--- src/rtl/if_pkg.sv ---
// Shared fetch-stage types and constants.
// Prefetch queue depth, NOP encoding and queue entry layout.
package if_pkg;
  localparam int IF_Q_DEPTH = 2;
  localparam int IF_INS_W = 32;
  localparam int IF_ADDR_W = 9;
  localparam logic [31:0] IF_NOP_INST = 32'h0000_0013;

  typedef struct packed {
    logic [IF_INS_W-1:0]  inst;
    logic [IF_ADDR_W-1:0] pc;
  } if_entry_t;
endpackage

--- src/rtl/if_prefetch_q.sv ---
// 2-entry prefetch FIFO with flush; pointers wrap mod 2.
// Ports: clk_i, rst_i, push_i, pop_i, flush_i, data_i, head_o, count_o.
module if_prefetch_q
  import if_pkg::*;
#(
  parameter int W = 41
) (
  input  logic         clk_i,
  input  logic         rst_i,
  input  logic         push_i,
  input  logic         pop_i,
  input  logic         flush_i,
  input  logic [W-1:0] data_i,
  output logic [W-1:0] head_o,
  output logic [1:0]   count_o
);
  logic [W-1:0] mem_q [IF_Q_DEPTH];
  logic         wr_ptr_q, wr_ptr_d;
  logic         rd_ptr_q, rd_ptr_d;
  logic [1:0]   count_q, count_d;

  always_comb begin
    wr_ptr_d = wr_ptr_q;
    rd_ptr_d = rd_ptr_q;
    count_d  = count_q;
    if (flush_i) begin
      wr_ptr_d = 1'b0;
      rd_ptr_d = 1'b0;
      count_d  = 2'd0;
    end else begin
      if (push_i) wr_ptr_d = ~wr_ptr_q;
      if (pop_i)  rd_ptr_d = ~rd_ptr_q;
      case ({push_i, pop_i})
        2'b10:   count_d = count_q + 2'd1;
        2'b01:   count_d = count_q - 2'd1;
        default: count_d = count_q;
      endcase
    end
  end

  always_ff @(posedge clk_i) begin
    if (rst_i) begin
      wr_ptr_q <= 1'b0;
      rd_ptr_q <= 1'b0;
      count_q  <= 2'd0;
    end else begin
      wr_ptr_q <= wr_ptr_d;
      rd_ptr_q <= rd_ptr_d;
      count_q  <= count_d;
    end
  end

  // Payload needs no reset: it is only observed when count is non-zero.
  always_ff @(posedge clk_i) begin
    if (push_i && !flush_i) mem_q[wr_ptr_q] <= data_i;
  end

  assign head_o  = mem_q[rd_ptr_q];
  assign count_o = count_q;
endmodule

--- src/rtl/if_fetch_unit.sv ---
// Instruction fetch: owns PC, reads imem, buffers in a 2-entry queue.
// Ports: clk, rst, imem_req/addr/rdata, stall, redirect_en/pc,
// INSTout, PCout, valid_out. Option macro: IF_BUBBLE_NOP_EN
// (invalid INSTout reads as NOP instead of zero).
module if_fetch_unit
  import if_pkg::*;
#(
  parameter int INS_ADDRESS = IF_ADDR_W,
  parameter int INS_W       = IF_INS_W
) (
  input  logic                   clk,
  input  logic                   rst,
  output logic                   imem_req,
  output logic [INS_ADDRESS-1:0] imem_addr,
  input  logic [INS_W-1:0]       imem_rdata,
  input  logic                   stall,
  input  logic                   redirect_en,
  input  logic [INS_ADDRESS-1:0] redirect_pc,
  output logic [INS_W-1:0]       INSTout,
  output logic [INS_ADDRESS-1:0] PCout,
  output logic                   valid_out
);
  typedef struct packed {
    logic [INS_W-1:0]       inst;
    logic [INS_ADDRESS-1:0] pc;
  } entry_t;

  localparam logic [INS_ADDRESS-1:0] PC_ONE = INS_ADDRESS'(1);
  localparam logic [1:0] Q_FULL = 2'(IF_Q_DEPTH);
`ifdef IF_BUBBLE_NOP_EN
  localparam logic [INS_W-1:0] BUBBLE = INS_W'(IF_NOP_INST);
`else
  localparam logic [INS_W-1:0] BUBBLE = '0;
`endif

  logic [INS_ADDRESS-1:0] fetch_pc_q, fetch_pc_d;
  logic [INS_ADDRESS-1:0] infl_pc_q;
  logic                   infl_q;
  logic                   infl_ep_q;
  logic                   epoch_q, epoch_d;

  logic [1:0] q_count;
  logic [1:0] occ;
  logic       q_push, q_pop, issue;
  entry_t     q_head, q_in;

  // Slots still owed after this cycle's pop; a new request
  // is only made if its return is guaranteed a free slot.
  assign occ   = q_count + {1'b0, infl_q} - {1'b0, q_pop};
  assign q_pop = valid_out && !stall && !redirect_en;
  assign issue = !rst && !redirect_en && (occ < Q_FULL);

  // Wrong-path returns are dropped by epoch mismatch.
  assign q_push = infl_q && (infl_ep_q == epoch_q) && !redirect_en;
  assign q_in   = '{inst: imem_rdata, pc: infl_pc_q};

  always_comb begin
    fetch_pc_d = fetch_pc_q;
    epoch_d    = epoch_q;
    if (redirect_en) begin
      fetch_pc_d = redirect_pc;
      epoch_d    = ~epoch_q;
    end else if (issue) begin
      fetch_pc_d = fetch_pc_q + PC_ONE;
    end
  end

  always_ff @(posedge clk) begin
    if (rst) begin
      fetch_pc_q <= '0;
      infl_q     <= 1'b0;
      infl_pc_q  <= '0;
      infl_ep_q  <= 1'b0;
      epoch_q    <= 1'b0;
    end else begin
      fetch_pc_q <= fetch_pc_d;
      infl_q     <= issue;
      infl_pc_q  <= fetch_pc_q;
      infl_ep_q  <= epoch_q;
      epoch_q    <= epoch_d;
    end
  end

  if_prefetch_q #(
    .W($bits(entry_t))
  ) u_q (
    .clk_i   (clk),
    .rst_i   (rst),
    .push_i  (q_push),
    .pop_i   (q_pop),
    .flush_i (redirect_en),
    .data_i  (q_in),
    .head_o  (q_head),
    .count_o (q_count)
  );

  assign imem_req  = issue;
  assign imem_addr = fetch_pc_q;
  assign valid_out = (q_count != 2'd0);
  assign PCout     = valid_out ? q_head.pc : '0;
  assign INSTout   = valid_out ? q_head.inst : BUBBLE;
endmodule

--- config.mk ---
export PLATFORM = asap7
export DESIGN_NAME = if_fetch_unit
export DESIGN_NICKNAME = d
export VERILOG_FILES = /design/src/rtl/if_pkg.sv /design/src/rtl/if_prefetch_q.sv /design/src/rtl/if_fetch_unit.sv
export SDC_FILE = /design/constraint.sdc
export NUM_CORES = 1
export LEC_CHECK = 0
export BUFFER_PORTS_ARGS = -buffer_cell BUFx2_ASAP7_75t_R
export CAP_MARGIN = 30
export CORE_MARGIN = 2
export CORE_UTILIZATION = 30
export CORNER = TC
export CTS_BUF_LIST = BUFx8_ASAP7_75t_R
export DETAILED_ROUTE_END_ITERATION = 8
export PLACE_DENSITY = 0.51
export SYNTH_ARGS = -nofsm -noshare
export SYNTH_HDL_FRONTEND = slang
export SYNTH_SLANG_ARGS = --single-unit
--- constraint.sdc ---
# times in ps, capacitances in fF
create_clock -name clk -period 516 [get_ports clk]
set_input_delay 51.6 -clock clk [delete_from_list [all_inputs] [get_ports clk]]
set_output_delay 51.6 -clock clk [all_outputs]
set_load 5 [all_outputs]
==> impl_metrics.env, run 1 <==
export IMPL_ys_ff_latch=108
export IMPL_syn_area_sq_um=70.9
export IMPL_layout_min_cycle_time_ps=427
export IMPL_antenna_cells=0
export IMPL_ys_warn_count=1
export IMPL_p_leak_nw=72.0
export IMPL_ant_nets=0
export IMPL_grt_pass1_vias=4558
export IMPL_tritoncts="done"
export IMPL_critPathSlowestCell="OA211x2"
export IMPL_synth_compound_area_share_pct=22.5
export IMPL_cpPeakStageDelay_ps=87
export IMPL_via_count=4753
export IMPL_fin_total_pwr_uw=624
export IMPL_setup_viol=0
export IMPL_p_sw_uw=171
export IMPL_clock_sinks=108
export IMPL_place_port_buffers=96
export IMPL_cpLargestDelayFamily="compound AO/OA/AOI/OAI gates"
export IMPL_worstPathArrival_ps=375
export IMPL_syn_nets=596
export IMPL_syn_area_per_cell_sq_um=0.129
export IMPL_seq_power_share_pct=55.9
export IMPL_dp_hpwl_mm=1.07
export IMPL_htreeDepth=3
export IMPL_nNetsFinal=667
export IMPL_cts_inserted_buffers=9
export IMPL_p_int_uw=453
export IMPL_period_share_pct=82.8
export IMPL_clock_fmax_ghz=2.34
export IMPL_vias_per_cell=6.43
export IMPL_timing_hold_ws_ps=16.0
export IMPL_pin_count=97
export IMPL_grt_max_degree=51
export IMPL_synthSimpleGateAreaFrac_pct=23.4
export IMPL_clk_latency_ps=57
export IMPL_postCtsSetupRepairBufs=0
export IMPL_drc_errors=0
export IMPL_dieArea_sq_um=375
export IMPL_multi_input_area_sq_um=33.3
export IMPL_peakVddDrop_mv=1.77
export IMPL_yosysSeqAreaShare_pct=44.4
export IMPL_nFillCells=1118
export IMPL_ys_types=28
export IMPL_yosys_most_used_dff="DFFHQNx1"
export IMPL_drt_iter0_drc=104
export IMPL_clock_skew_ps=4.77
export IMPL_routed_wirelength_mm=1.50
export IMPL_regArea_sq_um=31.5
export IMPL_wire_per_inst_um=2.04
export IMPL_die_w_um=19.4
export IMPL_rsz0062_at_grt="no"
export IMPL_hold_class="in2reg"
export IMPL_cp_end_kind="output pin"
export IMPL_grt_pass1_wl_mm=2.36
export IMPL_syn2layout_area_growth_pct=13.2
export IMPL_cts_buffer_depth=2
export IMPL_row_count=56
export IMPL_layout_commonest_cell="DFFHQNx1"
export IMPL_die_h_um=19.4
export IMPL_core_sq_um=231
export IMPL_async_flop_share_pct=0
export IMPL_overflow=0
export IMPL_comb_power_share_pct=18.7
export IMPL_cp_required_ps=464
export IMPL_mostFrequentLayoutCells="DFFHQNx1, BUFx2, AO21x1, INVx1, NAND2x1"
export IMPL_synth_comb_area_leader="simple AND/OR/NAND/NOR gates"
export IMPL_slew_violations=0
export IMPL_start_util_pct=30.7
export IMPL_cts_root_buf="BUFx8"
export IMPL_criticalPathCategory="reg2out"
export IMPL_p_sw_share_pct=27.4
export IMPL_cp_cell_sequence="NAND2x1 -> OA211x2 -> BUFx2"
export IMPL_startpoint_type="flip-flop"
export IMPL_status="finished clean"
export IMPL_drive_gt1_share_pct=37.5
export IMPL_relSlewSlack_pct=18.8
export IMPL_first_pass_iters=2
export IMPL_tightest_slew_ps=260
export IMPL_synth_xor_area_share_pct=1.13
export IMPL_finalHoldViolCount=0
export IMPL_crit_fanout=42
export IMPL_grt_usage_pct=4.88
export IMPL_synthCells=551
export IMPL_path_clk_slew_ps=21
export IMPL_place_gp_congestion=0.516
export IMPL_p_clk_share_pct=25.4
export IMPL_postCtsHoldBufs=0
export IMPL_yosys_area_share_adder_pct=0
export IMPL_crit_buf_inv=1
export IMPL_cts_resized=0
export IMPL_powerDensity_nw_per_um2=7780
export IMPL_cap_violations=0
export IMPL_setup_tns_ps=0
-- path summary, 6_finish.rpt --
check | cells past startpoint | endpoint | slack (ps) | start
worst max register to register | 5 | u_q.mem_q[1][33]$_DFFE_PP_ | 155 | epoch_q$_SDFFE_PP0P_
worst min-delay path | 3 | imem_addr[5]$_SDFFE_PP0P_ | 16 | redirect_pc[5]
worst max-delay path | 3 | PCout[0] | 89 | u_q.count_o[0]$_SDFFE_PP0P_
worst min register to register | 1 | u_q.mem_q[0][3]$_DFFE_PP_ | 54 | u_q.mem_q[0][3]$_DFFE_PP_
-- layer usage --
metal | vias up | track usage [%] | routed length [um]
M6 | 0 | 0 | 0
M3 | 208 | 8.97 | 672
M4 | 64 | 1.96 | 119
M1 | 1946 | - | -
M7 | - | 0 | 0
M2 | 2535 | 11.2 | 635
M5 | 0 | 1.81 | 76
-- synthesized netlist by cell type (4+ instances only) --
library cell | instances | area share [%]
DFFHQNx1 | 108 | 44
AO21x1 | 69 | 8.5
INVx1 | 58 | 3.6
NAND2x1 | 57 | 7.0
NOR2x1 | 49 | 6.0
AND2x2 | 47 | 5.8
OA211x2 | 43 | 7.1
BUFx2 | 27 | 2.8
OA21x2 | 16 | 2.3
AOI21x1 | 14 | 2.3
BUFx6f | 8 | 1.6
OR3x1 | 8 | 0.99
AND3x1 | 7 | 0.86
OAI21x1 | 6 | 0.99
BUFx3 | 5 | 0.62
OR2x2 | 5 | 0.62
OR4x1 | 4 | 0.58
-- logic make-up after synthesis --
kind of cell	Yosys count
flops	108
compound gates	155
xor+xnor	5
buf+inv	98
simple gates	185
-- stage by stage --
stage	utilization, %	cells	worst slack, ps	instance area, sq um
2_1_floorplan	-	551	265	70.9
3_3_place_gp	33.8	723	158	78.0
3_5_place_dp	33.8	723	152	78.0
4_1_cts	34.7	739	97.4	80.3
5_1_grt	34.7	739	67.6	80.3
6_report	34.7	739	89.0	80.3
-- power by group through the flow --
stage | logic (mW) | registers (mW) | clock network [mW]
floorplan | 0.101 | 0.355 | 0
global placement | 0.116 | 0.358 | 0
detailed placement | 0.116 | 0.359 | 0
CTS | 0.117 | 0.350 | 0.162
global route | 0.124 | 0.352 | 0.168
finish | 0.117 | 0.349 | 0.159
-- flip-flops by register name, indices dropped and copies added (netlist names), named ones only --
name          count
infl_q            1
infl_ep_q         1
imem_addr         9
epoch_q           1
u_q.wr_ptr_q      1
u_q.count_o       2
u_q.rd_ptr_q      1
infl_pc_q         9
u_q.mem_q        82
-- layout make-up --
class / count / area share [%]
multi-input combinational: 345 / 41.5
sequential: 108 / 39.2
timing repair buffer: 100 / 9.23
tap: 112 / 4.07
inverter: 58 / 3.16
clock buffer: 10 / 2.18
clock inverter: 6 / 0.599
-- worst register-to-register path, stage delays in order, from the launching register on --
cell	delay [ps]
DFFHQNx1	65
XOR2x2	34
OR3x1	61
NOR2x2	100
AND2x2	70
AO21x1	17
No activity file was read; power rests on OpenSTA's default activity.
==> run 2: changes to the inputs <==
- PLACE_DENSITY: 0.51 -> 0.53
- clock period: 516 -> 367 ps (I/O delays scaled with it)
==> run 2 against run 1 <==
  * Sequential share of layout area is 0.64 points lower
  * Power is 40% higher
  * Core utilization is 0.58 points higher
  * Combinational power is 42% higher
  * First-iteration DRC count is 12% higher
  * Worst hold slack worse by 13 ps
  * Worst setup slack worse by 62 ps
  * Clock power is 39% higher
  * Cell count is 2.2% higher
  * Critical path type unchanged
  * Largest cell class unchanged
  * Largest power group unchanged
==> impl_metrics.env, run 2 (synthesis gave the netlist of run 1 again) <==
export IMPL_p_leak_nw=73.7
export IMPL_cpPeakStageDelay_ps=87
export IMPL_hold_class="in2reg"
export IMPL_place_port_buffers=96
export IMPL_place_gp_congestion=0.530
export IMPL_clock_skew_ps=3.92
export IMPL_die_w_um=19.4
export IMPL_cts_resized=0
export IMPL_powerDensity_nw_per_um2=10700
export IMPL_drive_gt1_share_pct=39.0
export IMPL_layout_min_cycle_time_ps=340
export IMPL_clk_latency_ps=56
export IMPL_layout_commonest_cell="BUFx2"
export IMPL_wl_m3_um=680
export IMPL_largest_reg_flops=82
export IMPL_vias_per_cell=6.43
export IMPL_crit_fanout=42
export IMPL_cts_inserted_buffers=9
export IMPL_critPathSlowestCell="DFFHQNx1"
export IMPL_postCtsSetupRepairBufs=0
export IMPL_grt_pass1_vias=4441
export IMPL_cap_violations=0
export IMPL_drc_errors=0
export IMPL_relSlewSlack_pct=56.9
export IMPL_cts_buffer_depth=2
export IMPL_startpoint_type="flip-flop"
export IMPL_postCtsHoldBufs=7
export IMPL_drt_iter0_drc=116
export IMPL_grt_pass1_wl_mm=2.30
export IMPL_setup_tns_ps=0
export IMPL_routed_wirelength_mm=1.51
export IMPL_setup_viol=0
export IMPL_clock_fmax_ghz=2.94
export IMPL_htreeDepth=3
export IMPL_period_share_pct=92.7
export IMPL_start_util_pct=30.7
export IMPL_row_count=56
export IMPL_cp_required_ps=330
export IMPL_wl_m2_um=636
export IMPL_dp_hpwl_mm=1.04
export IMPL_core_sq_um=231
export IMPL_worstPathArrival_ps=304
export IMPL_top_register="u_q.mem_q"
export IMPL_cp_end_kind="output pin"
export IMPL_finalHoldViolCount=0
export IMPL_antenna_cells=0
export IMPL_path_clk_slew_ps=20
export IMPL_pin_count=97
export IMPL_slew_violations=0
export IMPL_tightest_slew_ps=138
export IMPL_ant_nets=0
export IMPL_tritoncts="done"
export IMPL_first_pass_iters=4
export IMPL_syn2layout_area_growth_pct=15.1
export IMPL_fin_ws_ps=26.8
export IMPL_grt_max_degree=83
export IMPL_status="finished clean"
export IMPL_clock_sinks=108
export IMPL_cts_root_buf="BUFx8"
export IMPL_mostFrequentLayoutCells="BUFx2, DFFHQNx1, AO21x1, INVx1, NAND2x1"
export IMPL_place_ws_ps=65.4
export IMPL_peakVddDrop_mv=2.34
export IMPL_wl_m4_um=115
export IMPL_wire_per_inst_um=2.00
export IMPL_criticalPathCategory="reg2out"
export IMPL_grt_usage_pct=4.81
export IMPL_dieArea_sq_um=375
export IMPL_via_count=4853
export IMPL_die_h_um=19.4
export IMPL_overflow=0
export IMPL_nNetsFinal=683
export IMPL_rsz0062_at_grt="no"
export IMPL_cp_cell_sequence="NAND2x1 -> BUFx3 -> OA211x2 -> BUFx2"
## run 2: where the power goes
part           internal, mW  switching [mW]  leakage, nW  total [mW]
logic                0.0918          0.0740         46.1       0.166
registers             0.447          0.0432         24.7       0.490
clock network         0.100           0.120         2.92       0.221
total                 0.639           0.238         73.7       0.877
## run 2: final cells by class
class	count	area, sq um
Sequential cell	108	31.5
Clock inverter	6	0.481
Tap cell	112	3.27
Clock buffer	10	1.75
Timing Repair Buffer	116	8.75
Multi-Input combinational cell	345	33.3
Fill cell	1141	149
Inverter	58	2.54
## run 2: layer usage
layer / global-route usage, % / share of wire, %
M4: 1.77 / 7.6
M7: 0 / 0
M6: 0 / 0
M3: 9.03 / 45
M5: 1.93 / 5.0
M2: 10.9 / 42
## run 2: path summary, 6_finish.rpt
check | from | endpoint | slack, ps | cells past startpoint
worst max register to register | epoch_q$_SDFFE_PP0P_ | u_q.mem_q[0][8]$_DFFE_PP_ | 45 | 6
worst min-delay path | imem_rdata[30] | u_q.mem_q[0][39]$_DFFE_PP_ | 3 | 2
worst min register to register | u_q.mem_q[0][8]$_DFFE_PP_ | u_q.mem_q[0][8]$_DFFE_PP_ | 54 | 1
worst max-delay path | u_q.count_o[1]$_SDFFE_PP0P_ | INSTout[23] | 27 | 4
## run 2: metrics by stage
stage	total power [mW]	util, %	hold WS, ps	instances	cell area (sq um)
3_3_place_gp	0.664	33.9	54.7	723	78.2
3_5_place_dp	0.667	33.9	55.0	723	78.2
5_1_grt	0.905	35.3	0.0207	755	81.6
6_report	0.877	35.3	3.22	755	81.6
4_1_cts	0.881	35.0	0.0313	746	81.0
2_1_floorplan	0.642	-	44.0	551	70.9
## run 2: worst max-delay path: cells and delay by family (launching register included)
family                 cells  cell delay (ps)
DFF                        1               87
buffers and inverters      2               78
AOI/OAI and AO/OA          1               58
and+or+nand+nor            1               16
==> run 3: changes to the inputs <==
- BUFFER_PORTS_ARGS: -buffer_cell BUFx2_ASAP7_75t_R -> not set
- DONT_BUFFER_PORTS: not set -> 1
- PLACE_DENSITY: 0.53 -> not set
- PLACE_DENSITY_LB_ADDON: not set -> 0.12
- REMOVE_ABC_BUFFERS: not set -> 1
==> run 3 against run 2 <==
  * Power up 2.2%
  * First-iteration DRC count down 6.0%
  * Combinational power up 5%
  * Worst hold slack worse by 1.0 ps
  * Critical path type unchanged
  * Largest cell class unchanged
  * Highest routed layer unchanged
==> impl_metrics.env, run 3 (synthesis gave the netlist of run 1 again) <==
export IMPL_die_h_um=19.4
export IMPL_start_util_pct=30.7
export IMPL_period_share_pct=89.9
export IMPL_tritoncts="done"
export IMPL_wl_m3_um=649
export IMPL_drc_errors=0
export IMPL_p_sw_uw=247
export IMPL_antenna_cells=0
export IMPL_grt_max_degree=59
export IMPL_path_clk_slew_ps=21
export IMPL_first_pass_iters=3
export IMPL_dieArea_sq_um=375
export IMPL_powerDensity_nw_per_um2=11500
export IMPL_criticalPathCategory="reg2out"
export IMPL_final_cell_area_sq_um=78.3
export IMPL_tightest_slew_ps=154
export IMPL_place_gp_congestion=0.516
export IMPL_startpoint_type="flip-flop"
export IMPL_relSlewSlack_pct=52.0
export IMPL_cts_inserted_buffers=9
export IMPL_seq_power_share_pct=54.7
export IMPL_overflow=0
export IMPL_cap_violations=0
export IMPL_setup_viol=0
export IMPL_die_w_um=19.4
export IMPL_htreeDepth=3
export IMPL_cp_cell_sequence="NAND2x1 -> BUFx3 -> OA211x2"
export IMPL_cp_end_kind="output pin"
export IMPL_vias_per_cell=6.43
export IMPL_setup_tns_ps=0
export IMPL_wire_per_inst_um=2.15
export IMPL_cpLargestDelayFamily="flip-flops"
export IMPL_peakVddDrop_mv=2.66
export IMPL_wl_m2_um=658
export IMPL_syn2layout_area_growth_pct=10.3
export IMPL_critPathSlowestCell="DFFHQNx1"
export IMPL_grt_pass1_vias=4289
export IMPL_drive_gt1_share_pct=34.5
export IMPL_grt_pass1_wl_mm=2.30
export IMPL_clock_skew_ps=3.71
export IMPL_clock_fmax_ghz=3.03
export IMPL_placed_area_sq_um=71.3
export IMPL_comb_power_share_pct=19.4
export IMPL_mostFrequentLayoutCells="DFFHQNx1, AO21x1, BUFx2, INVx1, NAND2x1"
export IMPL_core_sq_um=231
export IMPL_crit_buf_inv=1
export IMPL_p_leak_nw=67.9
export IMPL_status="finished clean"
export IMPL_cpPeakStageDelay_ps=86
export IMPL_p_int_uw=649
export IMPL_clock_sinks=108
export IMPL_dp_hpwl_mm=1.01
export IMPL_fin_util_pct=33.9
export IMPL_crit_fanout=42
export IMPL_p_sw_share_pct=27.6
export IMPL_drt_iter0_drc=109
export IMPL_place_port_buffers=0
export IMPL_cp_required_ps=330
export IMPL_wl_m4_um=150
export IMPL_slew_violations=0
export IMPL_ant_nets=0
export IMPL_cts_buffer_depth=2
export IMPL_timing_hold_ws_ps=2.19
export IMPL_pin_count=97
export IMPL_hold_class="in2reg"
export IMPL_layout_commonest_cell="DFFHQNx1"
export IMPL_nNetsFinal=637
export IMPL_postCtsSetupRepairBufs=0
export IMPL_finalHoldViolCount=0
export IMPL_fin_total_pwr_uw=896
export IMPL_clk_latency_ps=56
export IMPL_worstPathArrival_ps=293
export IMPL_row_count=56
export IMPL_routed_wirelength_mm=1.52
export IMPL_via_count=4562
export IMPL_top_register="u_q.mem_q"
export IMPL_layout_min_cycle_time_ps=330
export IMPL_largest_reg_flops=82
export IMPL_rsz0062_at_grt="no"
export IMPL_grt_usage_pct=4.87
export IMPL_cts_root_buf="BUFx8"
export IMPL_p_clk_share_pct=25.9
==> run 3: cell types whose count changed in the layout (fill, tap and decap cells not counted) <==
cell | previous run | this run
BUFx10 | 1 | 0
BUFx2 | 112 | 63
BUFx3 | 1 | 6
BUFx6f | 2 | 1
DFFHQNx2 | 1 | 0
DFFHQNx3 | 0 | 1
INVx1 | 59 | 58
INVx3 | 2 | 1
INVx4 | 2 | 1
INVx5 | 0 | 3
==> run 3: path summary, 6_finish.rpt <==
kind,startpoint,end,slack [ps],cells past startpoint
hold reg to reg,u_q.mem_q[0][0]$_DFFE_PP_,u_q.mem_q[0][0]$_DFFE_PP_,54,1
setup / recovery,u_q.count_o[1]$_SDFFE_PP0P_,INSTout[31],37,3
hold / removal,imem_rdata[12],u_q.mem_q[0][21]$_DFFE_PP_,2,2
setup reg to reg,epoch_q$_SDFFE_PP0P_,u_q.mem_q[0][25]$_DFFE_PP_,50,7
==> run 3: per-layer routing <==
metal | track usage, % | share of wire, %
M3 | 8.89 | 43
M2 | 11.1 | 43
M5 | 1.49 | 4.1
M4 | 2.41 | 9.9
M6 | 0 | 0
M7 | 0 | 0
==> run 3: timing repair <==
item / 4_1_cts / 5_1_grt
hold buffers: 61 / 2
endpoints found under the hold margin: 80 / 2
gates resized for setup: 0 / 0
==> run 3: cell type report <==
type	instances	area, sq um
multi-input cells	345	33.3
well taps	112	3.27
flip-flops and latches	108	31.5
inverters	58	2.54
repair buffers	70	5.26
fillers	1136	153
clock buffers	10	1.75
clock inverters	6	0.583
==> run 3: stage by stage <==
| stage | worst slack (ps) | cells |
|---|---|---|
| after floorplan | -57.7 | 511 |
| after global placement | 67.4 | 630 |
| after detailed placement | 64.8 | 630 |
| after CTS | 32.7 | 707 |
| after global routing | 21.5 | 709 |
| final | 37.2 | 709 |
==> run 3: power by group through the flow <==
stage / Clock [mW] / Combinational [mW] / Sequential, mW
2_1_floorplan: 0 / 0.134 / 0.501
3_3_place_gp: 0 / 0.143 / 0.504
6_report: 0.232 / 0.174 / 0.490
5_1_grt: 0.246 / 0.184 / 0.494
3_5_place_dp: 0 / 0.145 / 0.504
4_1_cts: 0.238 / 0.174 / 0.491
